<file path="config.mk">
export PLATFORM = asap7
export DESIGN_NAME = pipeline_ctrl
export DESIGN_NICKNAME = d
export VERILOG_FILES = /design/src/rtl/pipeline_ctrl.sv
export SDC_FILE = /design/constraint.sdc
export NUM_CORES = 1
export LEC_CHECK = 0
export BUFFER_PORTS_ARGS = -buffer_cell BUFx2_ASAP7_75t_R
export CAP_MARGIN = 20
export CELL_PAD_IN_SITES_DETAIL_PLACEMENT = 2
export CELL_PAD_IN_SITES_GLOBAL_PLACEMENT = 2
export CORE_MARGIN = 2.5
export CORE_UTILIZATION = 28
export CORNER = WC
export CTS_BUF_LIST = BUFx2_ASAP7_75t_R
export CTS_CLUSTER_DIAMETER = 50
export DETAILED_ROUTE_END_ITERATION = 8
export PLACE_DENSITY = 0.91
export SETUP_SLACK_MARGIN = 15.0
export SYNTH_ARGS = -nofsm -noshare
export SYNTH_HDL_FRONTEND = slang
export SYNTH_SLANG_ARGS = --single-unit
</file>
<file path="constraint.sdc">
# times in ps, capacitances in fF
create_clock -name Clock -period 910 [get_ports Clock]
set_clock_uncertainty 20 [all_clocks]
set_input_delay 91 -clock Clock [delete_from_list [all_inputs] [get_ports Clock]]
set_output_delay 91 -clock Clock [all_outputs]
set_load 0.5 [all_outputs]
</file>
<file path="src/rtl/pipeline_ctrl.sv">
// Central stall/flush controller: merges load-use, HI/LO, mul/div structural and memory-wait
// hazards plus taken-branch flushes. Optional stall-cycle counter under PIPE_CTRL_PERF_EN.
module pipeline_ctrl #(
   parameter int unsigned MUL_LAT = 4,
   parameter int unsigned DIV_LAT = 32,
   parameter int unsigned CNT_W   = 6
) (
   input  logic        Clock,
   input  logic        Reset,
   input  logic        MemReadE,
   input  logic [4:0]  RtAddrE,
   input  logic [4:0]  RsAddrD,
   input  logic [4:0]  RtAddrD,
   input  logic        UsesRsD,
   input  logic        UsesRtD,
   input  logic        HiLoReadD,
   input  logic        MulDivStartE,
   input  logic        MulDivOpE,
   input  logic        BranchTakenE,
   input  logic        MemWaitM,
   output logic        StallF,
   output logic        StallD,
   output logic        StallE,
   output logic        StallM,
   output logic        FlushD,
   output logic        FlushE,
   output logic        FlushW,
   output logic        MulDivBusy,
   output logic [15:0] StallCycles
);

   typedef enum logic {StIdle, StMdBusy} state_e;

   state_e             state_q, state_d;
   logic [CNT_W-1:0]   cnt_q, cnt_d;
   logic               start_accept;
   logic               lu_hazard, hl_hazard, sh_hazard;

   assign MulDivBusy   = (state_q == StMdBusy);
   // A start waiting behind a busy unit is accepted only once the FSM is back in idle.
   assign start_accept = MulDivStartE & ~MemWaitM & ~MulDivBusy;

   assign lu_hazard = MemReadE & (RtAddrE != 5'd0) &
                      ((UsesRsD & (RsAddrD == RtAddrE)) | (UsesRtD & (RtAddrD == RtAddrE)));
   assign hl_hazard = HiLoReadD & (MulDivBusy | MulDivStartE);
   assign sh_hazard = MulDivStartE & MulDivBusy;

   always_comb begin
      state_d = state_q;
      cnt_d   = cnt_q;
      unique case (state_q)
         StIdle: begin
            if (start_accept) begin
               state_d = StMdBusy;
               cnt_d   = MulDivOpE ? CNT_W'(DIV_LAT) : CNT_W'(MUL_LAT);
            end
         end
         StMdBusy: begin
            cnt_d = cnt_q - 1'b1;
            if (cnt_q == CNT_W'(1)) begin
               state_d = StIdle;
            end
         end
      endcase
   end

   always_ff @(posedge Clock) begin
      if (Reset) begin
         state_q <= StIdle;
         cnt_q   <= '0;
      end else begin
         state_q <= state_d;
         cnt_q   <= cnt_d;
      end
   end

   always_comb begin
      StallF = 1'b0;
      StallD = 1'b0;
      StallE = 1'b0;
      StallM = 1'b0;
      FlushD = 1'b0;
      FlushE = 1'b0;
      FlushW = 1'b0;
      if (Reset) begin
         // all controls stay low
      end else if (MemWaitM) begin
         StallF = 1'b1;
         StallD = 1'b1;
         StallE = 1'b1;
         StallM = 1'b1;
         FlushW = 1'b1;
      end else if (sh_hazard) begin
         // E holds a mul/div, so a branch in E cannot be taken this cycle.
         StallF = 1'b1;
         StallD = 1'b1;
         StallE = 1'b1;
      end else if (BranchTakenE) begin
         FlushD = 1'b1;
         FlushE = 1'b1;
      end else if (lu_hazard | hl_hazard) begin
         StallF = 1'b1;
         StallD = 1'b1;
         FlushE = 1'b1;
      end
   end

`ifdef PIPE_CTRL_PERF_EN
   logic [15:0] stall_cnt_q, stall_cnt_d;

   always_comb begin
      stall_cnt_d = stall_cnt_q;
      if (StallF && (stall_cnt_q != 16'hFFFF)) begin
         stall_cnt_d = stall_cnt_q + 16'd1;
      end
   end

   always_ff @(posedge Clock) begin
      if (Reset) begin
         stall_cnt_q <= '0;
      end else begin
         stall_cnt_q <= stall_cnt_d;
      end
   end

   assign StallCycles = stall_cnt_q;
`else
   assign StallCycles = '0;
`endif

endmodule

</file>
==> summary.md, run 1 <==
| Metric | Value |
|---|---|
| # diodes | `0` |
| Worst hold path class | `in2reg` |
| Final setup vio count | `0` |
| Final HPWL DP | `roughly 300 µm` |
| Pin count of the biggest net entering global routing | `9` |
| Slew HR | `0.434` |
| Cts repair resizes | `0` |
| IO Pins | `49` |
| Fin util | `0.373` |
| Largest stage delay on the critical path | `154 ps` |
| Post-Synthesis Cells | `92` |
| Critical path data required time | `799 ps` |
| Worst skew pair latency | `between 50 and 60 ps` |
| Gpl congestion | `approximately 0.56` |
| WP buf/inv | `2` |
| Crit-path cells | `INVx11 -> AO21x1 -> AND2x2 -> AO221x1 -> BUFx2` |
| Post-synthesis area per instance | `0.118 µm²` |
| Total of max-cap violations | `0` |
| Post-route DRC | `0` |
| Commonest non-fill, non-tap cell in the layout | `BUFx2` |
| TNS Setup | `0 ps` |
| Core box area | `~37 µm²` |
| Postcts setup bufs | `0` |
| Rows | `22` |
| Pleak | `between 100 and 150 nW` |
| IO buf count | `32` |
| Num CTS Buffers | `3` |
| # hold bufs at CTS | `0` |
| CP Launch Type | `flop` |
| Maximum vdd drop | `0.000417 V` |
| Pins Over Slew Limit | `0` |
| Syn-to-layout area delta | `25.6%` |
| Tot GR Track Use | `0.0306` |
| Grt ovf | `0` |
| Worst path slowest cell | `DFFHQNx1` |
| Yosys warns | `1` |
| Clock slew seen by the registers of the worst setup and hold paths | `25 ps` |
| Library cells used by synthesis | `28` |
| Vias per cell | `roughly 5` |
| Nets@finish | `around 150` |
| CTS H-tree lvls | `1` |
| Vias in the first global route | `~900` |
| Status | `finished, final reports clean` |
| Crit path time final | `between 500 and 600 ps` |
| Post-route antenna net violation count | `0` |
| Die span in y | `about 11 µm` |
| Worst Tran Pin Value | `181 ps` |
| Starting DRT DRC Count | `20` |
| Sequential cell area fraction in the yosys report | `0.188` |
| Die width | `around 11 µm` |
| CP Max Fanout | `8` |
| Clock sink count | `7` |
| Max Fclk | `~2000 MHz` |
| Die area | `~130 µm²` |
| Deepest clock path buffer count | `2` |
| Drt wl/cell | `between 1.5 and 2 µm` |
| RSZ-0062 raised after global routing | `false` |
| Critical path class | `reg2out` |
| CP endpoint kind | `output pin` |
| Most frequent cells in the layout | `36 x BUFx2, 16 x TIELOx1, 11 x XNOR2x2, 7 x DFFHQNx1` |
| First-pass GRT wire length | `479 µm` |
| Tot Pwr | `0.0246 mW` |
| Final Hold Viols | `0` |
| Final period util | `0.554` |
| CTS root buffer | `BUFx2` |
| CTS tree | `done` |
| Final WL | `~330 µm` |
| Total placed instance area | `about 13 µm²` |
| Design Area, Final | `around 14 µm²` |
| Syn Std Cell Area | `between 10 and 15 µm²` |
| Crit path DAT | `about 390 ps` |
| Crit path max-delay family | `flip-flops` |
| TritonRoute pass-1 iters | `2` |
| Via Count | `834` |
| Pwr dens | `between 1500 and 2000 mW/mm²` |
| Share of layout cells above drive strength 1 | `0.541` |
| Synthesized flop and latch total | `7` |
| Starting Density | `0.297` |
-- registers in the layout (all words and copies together) (netlist names) --
name,count
MulDivBusy,1
cnt_q,6
-- per-layer routing --
metal  track usage  wire length, µm  part of all wire
M2          0.0598              127              0.39
M3          0.0516              123              0.38
M4          0.0209               43              0.13
M5          0.0197               32             0.098
M6               0                0                 0
M7               0                0                 0
-- cell families (layout without fill, tap and decap cells) --
logic type,after synthesis,after routing,share of synthesized area
xor gates and xnor gates,11,11,0.162
AOI/OAI and AO/OA,20,20,0.220
other,1,16,0.00403
DFF,7,7,0.188
buffers and inverters,27,42,0.201
and+or+nand+nor,26,26,0.224
-- per-stage QoR --
step,cells,hold slack [ps],worst slack [ps]
2_1_floorplan,107,70.0,509
3_3_place_gp,162,74.8,467
3_5_place_dp,162,77.4,463
4_1_cts,166,48.4,402
5_1_grt,166,50.4,392
6_report,166,47.8,406
-- layout make-up --
class | instances | area (µm²)
well taps | 44 | 1.28
multi-input cells | 57 | 6.59
fillers | 242 | 22.9
flip-flops and latches | 7 | 2.04
tie cells | 16 | 0.700
clock buffers | 4 | 0.292
repair buffers | 32 | 2.33
inverters | 6 | 0.408
-- Yosys cell counts --
cell type	n	area [µm²]
AND2x2	6	0.525
OR3x1	2	0.175
DFFHQNx1	7	2.04
OR4x1	1	0.102
AOI211x1	3	0.525
TIELOx1	1	0.0437
AO21x1	3	0.262
AND4x1	3	0.306
BUFx2	18	1.31
INVx11	1	0.190
AO221x2	1	0.160
OA21x2	6	0.612
NAND2x1	3	0.262
AO21x2	1	0.102
BUFx3	1	0.0875
BUFx4f	1	0.117
OA211x2	2	0.233
NAND3x1	1	0.160
AOI21x1	2	0.233
INVx1	5	0.219
OR2x2	1	0.0875
AO32x1	1	0.117
BUFx12f	1	0.262
NOR2x1	4	0.350
AO221x1	1	0.146
OR2x4	1	0.117
XNOR2x2	11	1.76
AND3x1	4	0.350
-- power by group --
| group | switching [mW] | internal, mW | total (mW) | leakage (nW) |
|---|---|---|---|---|
| clock | 0.00268 | 0.00344 | 0.00612 | 3.77 |
| combinational | 0.00369 | 0.00564 | 0.00945 | 121 |
| sequential | 0.000988 | 0.00806 | 0.00907 | 19.1 |
-- final timing paths --
path	from	endpoint	slack, ps	depth (start not counted)
worst max register to register	MulDivBusy$_SDFF_PP0_	cnt_q[2]$_SDFFE_PP0P_	544	4
worst min register to register	cnt_q[5]$_SDFFE_PP0P_	cnt_q[5]$_SDFFE_PP0P_	76	1
worst max-delay path	MulDivBusy$_SDFF_PP0_	StallF	406	5
worst min-delay path	Reset	cnt_q[4]$_SDFFE_PP0P_	48	2
Note: power is estimated with default switching activity, not from simulation.
==> run 2: changes to the inputs <==
--- a/config.mk
+++ b/config.mk
@@ -10,12 +10,12 @@
 export CELL_PAD_IN_SITES_DETAIL_PLACEMENT = 2
 export CELL_PAD_IN_SITES_GLOBAL_PLACEMENT = 2
 export CORE_MARGIN = 2.5
-export CORE_UTILIZATION = 28
+export CORE_UTILIZATION = 23
 export CORNER = WC
 export CTS_BUF_LIST = BUFx2_ASAP7_75t_R
 export CTS_CLUSTER_DIAMETER = 50
 export DETAILED_ROUTE_END_ITERATION = 8
-export PLACE_DENSITY = 0.91
+export PLACE_DENSITY = 0.8
 export SETUP_SLACK_MARGIN = 15.0
 export SYNTH_ARGS = -nofsm -noshare
 export SYNTH_HDL_FRONTEND = slang
==> constraint.sdc (replaced) <==
# times in ps, capacitances in fF
create_clock -name Clock -period 455 [get_ports Clock]
set_clock_uncertainty 20 [all_clocks]
set_input_delay 45.5 -clock Clock [delete_from_list [all_inputs] [get_ports Clock]]
set_output_delay 45.5 -clock Clock [all_outputs]
set_load 0.5 [all_outputs]
==> summary.md, run 2 (synthesized netlist as in run 1, its figures left out) <==
| Metric | Value |
|---|---|
| Max reg flops | `6` |
| M4 Wirelength | `approximately 60 µm` |
| First-pass GRT wire length | `about 520 µm` |
| Drt wl/cell | `2.09 µm` |
| Pin count of the biggest net entering global routing | `9` |
| Starting Density | `0.246` |
| Post-Place Cells | `about 170` |
| Post-route DRC | `0` |
| Largest stage delay on the critical path | `between 100 and 150 ps` |
| Crit path max-delay family | `flip-flops` |
| Rows | `24` |
| WP buf/inv | `1` |
| CTS tree | `done` |
| Num CTS Buffers | `3` |
| Total of max-cap violations | `0` |
| Critical path class | `reg2out` |
| Slew HR | `0.688` |
| TritonRoute pass-1 iters | `2` |
| Die width | `~12 µm` |
| Pleak | `between 100 and 150 nW` |
| Gpl congestion | `about 0.52` |
| Final WL | `357 µm` |
| Setup ws final | `between 40 and 50 ps` |
| # hold bufs at CTS | `0` |
| Pre-CTS WS | `between 80 and 90 ps` |
| Worst path slowest cell | `DFFHQNx2` |
| Tot GR Track Use | `0.0301` |
| Clock slew seen by the registers of the worst setup and hold paths | `about 22 ps` |
| Worst Tran Pin Value | `99.8 ps` |
| Clock sink count | `7` |
| Crit path DAT | `approximately 350 ps` |
| Cts repair resizes | `0` |
| # fillers | `280` |
| CP endpoint kind | `output pin` |
| Syn-to-layout area delta | `27.5%` |
| Pwr dens | `3570 mW/mm²` |
| Design Area, Final | `between 10 and 15 µm²` |
| Postcts setup bufs | `0` |
| Post-Layout Cell Count | `between 150 and 200` |
| Maximum vdd drop | `approximately 0.00056 V` |
| Top sig layer | `M5` |
| Final HPWL DP | `327 µm` |
| Crit-path cells | `OA211x2 -> AND2x2 -> AO21x1 -> BUFx2` |
| Status | `finished, final reports clean` |
| Core box area | `44.1 µm²` |
| Final setup vio count | `0` |
| Crit path time final | `roughly 400 ps` |
| Total placed instance area | `~14 µm²` |
| Reg area | `2.06 µm²` |
| Final Hold Viols | `0` |
| Die span in y | `around 12 µm` |
| TNS Setup | `0 ps` |
| Vias in the first global route | `approximately 940` |
| IO Pins | `~50` |
| Share of layout cells above drive strength 1 | `0.553` |
| Wl on M2 | `between 100 and 150 µm` |
| Pins Over Slew Limit | `0` |
| CTS root buffer | `BUFx2` |
| CP Launch Type | `flop` |
| Tot Pwr | `roughly 0.05 mW` |
| Final period util | `0.902` |
| Deepest clock path buffer count | `2` |
| RSZ-0062 raised after global routing | `false` |
| Starting DRT DRC Count | `12` |
| Grt ovf | `0` |
| Post-route antenna net violation count | `0` |
| Multi-input logic area | `between 6 and 7 µm²` |
| CTS H-tree lvls | `1` |
| Max Fclk | `~2400 MHz` |
| # diodes | `0` |
| Worst skew pair latency | `roughly 55 ps` |
| Commonest non-fill, non-tap cell in the layout | `BUFx2` |
| Die area | `141 µm²` |
| Nets@finish | `about 150` |
| Most flops, register | `cnt_q` |
| IO buf count | `32` |
| WL M3 | `between 100 and 150 µm` |
| Vias per cell | `roughly 5.0` |
| Via Count | `approximately 860` |
| Most frequent cells in the layout | `37 x BUFx2, 16 x TIELOx1, 11 x XNOR2x2` |
| Critical path data required time | `about 390 ps` |
| CP Max Fanout | `5` |
| Worst hold path class | `in2reg` |
==> run 2: cell count changes in the layout (fill, tap and decap cells not counted) <==
cell / before / now
DFFHQNx1: 7 / 6
DFFHQNx2: 0 / 1
BUFx2: 36 / 37
==> run 2: report_power, final <==
part | internal, mW | switching, mW | total [mW]
Clock | 0.00688 | 0.00530 | 0.0122
Combinational | 0.0113 | 0.00780 | 0.0192
Sequential | 0.0162 | 0.00183 | 0.0180
==> run 2: final cells by class <==
class,instances,share of cell area
Multi-Input combinational cell,57,0.476
Timing Repair Buffer,33,0.174
Sequential cell,7,0.148
Tap cell,48,0.101
Tie cell,16,0.0505
Inverter,6,0.0295
Clock buffer,4,0.0211
==> run 2: worst paths after layout <==
path | to | cells after the start | slack, ps | startpoint
worst min register to register | cnt_q[5]$_SDFFE_PP0P_ | 1 | 74 | cnt_q[5]$_SDFFE_PP0P_
worst max register to register | cnt_q[1]$_SDFFE_PP0P_ | 5 | 116 | MulDivBusy$_SDFF_PP0_
worst min-delay path | cnt_q[4]$_SDFFE_PP0P_ | 2 | 7 | Reset
worst max-delay path | FlushE | 4 | 44 | MulDivBusy$_SDFF_PP0_
==> run 2: through the flow <==
| stage | hold slack (ps) | util |
|---|---|---|
| floorplan | 47.8 | - |
| global placement | 68.5 | 0.307 |
| detailed placement | 69.7 | 0.307 |
| CTS | 7.38 | 0.314 |
| global route | 6.42 | 0.314 |
| finish | 6.97 | 0.314 |
==> run 2: layer usage <==
layer / vias to the layer above / global-route usage
M3: 60 / 0.0504
M1: 339 / -
M7: - / 0
M2: 446 / 0.0577
M5: 0 / 0.0142
M6: 0 / 0
M4: 17 / 0.0272
==> run 3: changes to the inputs <==
--- a/config.mk
+++ b/config.mk
@@ -10,12 +10,12 @@
 export CELL_PAD_IN_SITES_DETAIL_PLACEMENT = 2
 export CELL_PAD_IN_SITES_GLOBAL_PLACEMENT = 2
 export CORE_MARGIN = 2.5
-export CORE_UTILIZATION = 23
+export CORE_UTILIZATION = 26
 export CORNER = WC
 export CTS_BUF_LIST = BUFx2_ASAP7_75t_R
 export CTS_CLUSTER_DIAMETER = 50
 export DETAILED_ROUTE_END_ITERATION = 8
-export PLACE_DENSITY = 0.8
+export PLACE_DENSITY = 0.85
 export SETUP_SLACK_MARGIN = 15.0
 export SYNTH_ARGS = -nofsm -noshare
 export SYNTH_HDL_FRONTEND = slang
==> constraint.sdc (replaced) <==
# times in ps, capacitances in fF
create_clock -name Clock -period 380 [get_ports Clock]
set_clock_uncertainty 20 [all_clocks]
set_input_delay 38 -clock Clock [delete_from_list [all_inputs] [get_ports Clock]]
set_output_delay 38 -clock Clock [all_outputs]
set_load 0.5 [all_outputs]
==> summary.md, run 3 (synthesized netlist as in run 1, its figures left out) <==
| Metric | Value |
|---|---|
| Final HPWL DP | `about 320 µm` |
| Num CTS Buffers | `3` |
| Starting DRT DRC Count | `17` |
| Wl on M2 | `136 µm` |
| Nets@finish | `between 150 and 200` |
| Critical path data required time | `~320 ps` |
| Most flops, register | `cnt_q` |
| Crit path time final | `roughly 390 ps` |
| Share of layout cells above drive strength 1 | `0.577` |
| CTS root buffer | `BUFx2` |
| Flop2flop setup slack | `between 10 and 15 ps` |
| Max Fclk | `~2500 MHz` |
| Worst Tran Pin Value | `99.2 ps` |
| Hold endpoint | `cnt_q[0]$_SDFFE_PP0P_` |
| Critical path class | `reg2out` |
| WL M3 | `146 µm` |
| IO Pins | `49` |
| Final setup vio count | `3` |
| Syn-to-layout area delta | `33.0%` |
| Total of max-cap violations | `0` |
| CP endpoint kind | `output pin` |
| Crit-path cells | `OA211x2 -> AND2x2 -> AO21x1 -> BUFx3` |
| WHS Path Cells | `3` |
| Pins Over Slew Limit | `0` |
| Tot GR Track Use | `0.0330` |
| IO buf count | `32` |
| Die span in y | `11.5 µm` |
| Vias in the first global route | `around 910` |
| Crit path DAT | `around 340 ps` |
| Clock sink count | `7` |
| Grt ovf | `0` |
| Pre-CTS WS | `about 25 ps` |
| Critical R2R Capture | `cnt_q[1]$_SDFFE_PP0P_` |
| Most frequent cells in the layout | `38 x BUFx2, 16 x TIELOx1, 11 x XNOR2x2` |
| Commonest non-fill, non-tap cell in the layout | `BUFx2` |
| Failing checks | `negative setup slack` |
| Gpl congestion | `between 0.5 and 0.6` |
| Post-route DRC | `0` |
| Max reg flops | `6` |
| Die area | `around 130 µm²` |
| Deepest clock path buffer count | `2` |
| Pleak | `roughly 160 nW` |
| Maximum vdd drop | `slightly below 0.0009 V` |
| Tot Pwr | `0.0610 mW` |
| Pin count of the biggest net entering global routing | `9` |
| Reg2reg path depth | `6` |
| Setup ws final | `-14.0 ps` |
| WP buf/inv | `1` |
| Worst hold slack | `~21 ps` |
| Status | `finished, violations left` |
| R2r startpoint | `MulDivBusy$_SDFF_PP0_` |
| # diodes | `0` |
| Post-route antenna net violation count | `0` |
| Pwr dens | `4220 mW/mm²` |
| CTS tree | `done` |
| M4 Wirelength | `approximately 53 µm` |
| Worst path slowest cell | `DFFHQNx2` |
| CTS H-tree lvls | `1` |
| # fillers | `270` |
| Die width | `around 11 µm` |
| Clock slew seen by the registers of the worst setup and hold paths | `23 ps` |
| Final Hold Viols | `0` |
| Post-Layout Cell Count | `between 150 and 200` |
| Starting Density | `0.275` |
| Crit path max-delay family | `flip-flops` |
| Final WL | `364 µm` |
| Slew HR | `0.690` |
| Worst skew pair latency | `roughly 55 ps` |
| First-pass GRT wire length | `530 µm` |
| Via Count | `between 800 and 900` |
| Hold wc startpoint | `Reset` |
| Largest stage delay on the critical path | `around 120 ps` |
| Vias per cell | `4.93` |
| CP Max Fanout | `3` |
| Worst hold path class | `in2reg` |
| Final period util | `1.04` |
| Drt wl/cell | `~2.1 µm` |
| Rows | `23` |
| Post-Place Cells | `165` |
| RSZ-0062 raised after global routing | `true` |
| TritonRoute pass-1 iters | `2` |
| CP Launch Type | `flop` |
| Core box area | `just under 40 µm²` |
[run 3: report_power, final]
group / leakage (nW) / switching (mW) / internal [mW]
Sequential: 19.6 / 0.00209 / 0.0194
Clock: 3.77 / 0.00644 / 0.00823
Combinational: 136 / 0.00989 / 0.0148
Total: 159 / 0.0184 / 0.0424
[run 3: worst max-delay path by stage]
| stage | startpoint | to | slack (ps) | cells after the start |
|---|---|---|---|---|
| 2_1_floorplan | MulDivBusy$_SDFF_PP0_ | StallF | 52 | 6 |
| 3_5_place_dp | MulDivBusy$_SDFF_PP0_ | StallF | 25 | 5 |
| 4_1_cts | MulDivBusy$_SDFF_PP0_ | FlushE | -16 | 4 |
| 5_1_grt | MulDivBusy$_SDFF_PP0_ | FlushE | -26 | 4 |
| 3_3_place_gp | MulDivBusy$_SDFF_PP0_ | StallD | 29 | 5 |
| 6_report | MulDivBusy$_SDFF_PP0_ | FlushE | -14 | 4 |
[run 3: worst min-delay path, stage by stage]
cell	delay, ps
BUFx2	19
BUFx2	37
NOR2x1	22
[run 3: layout make-up]
cell class,instances,area (µm²),area share
multi-input combinational,57,6.59,0.456
timing repair buffer,40,3.06,0.212
inverter,6,0.408,0.0283
sequential,7,2.06,0.142
tie,16,0.700,0.0484
tap,46,1.34,0.0928
clock buffer,4,0.292,0.0202
[run 3: metrics by stage]
step / setup TNS [ps] / utilization / cell area, µm²
finish: -28.5 / 0.365 / 14.4
global route: -63.7 / 0.365 / 14.4
CTS: -33.0 / 0.363 / 14.4
detailed placement: 0 / 0.341 / 13.5
global placement: 0 / 0.341 / 13.5
floorplan: 0 / - / 11.5
[run 3: timing repair]
| item | 4_1_cts | 5_1_grt |
|---|---|---|
| gates resized for setup | 5 | 3 |
| setup buffers | 3 | 0 |
| hold buffers | 4 | 0 |
| pin swaps | 2 | 0 |
| setup endpoints to repair | 5 | 6 |
| hold endpoints to repair | 1 | 0 |
[run 3: routing by layer]
layer / track usage / part of all wire
M7: 0 / 0
M6: 0 / 0
M5: 0.0186 / 0.074
M4: 0.0275 / 0.15
M3: 0.0562 / 0.40
M2: 0.0616 / 0.37
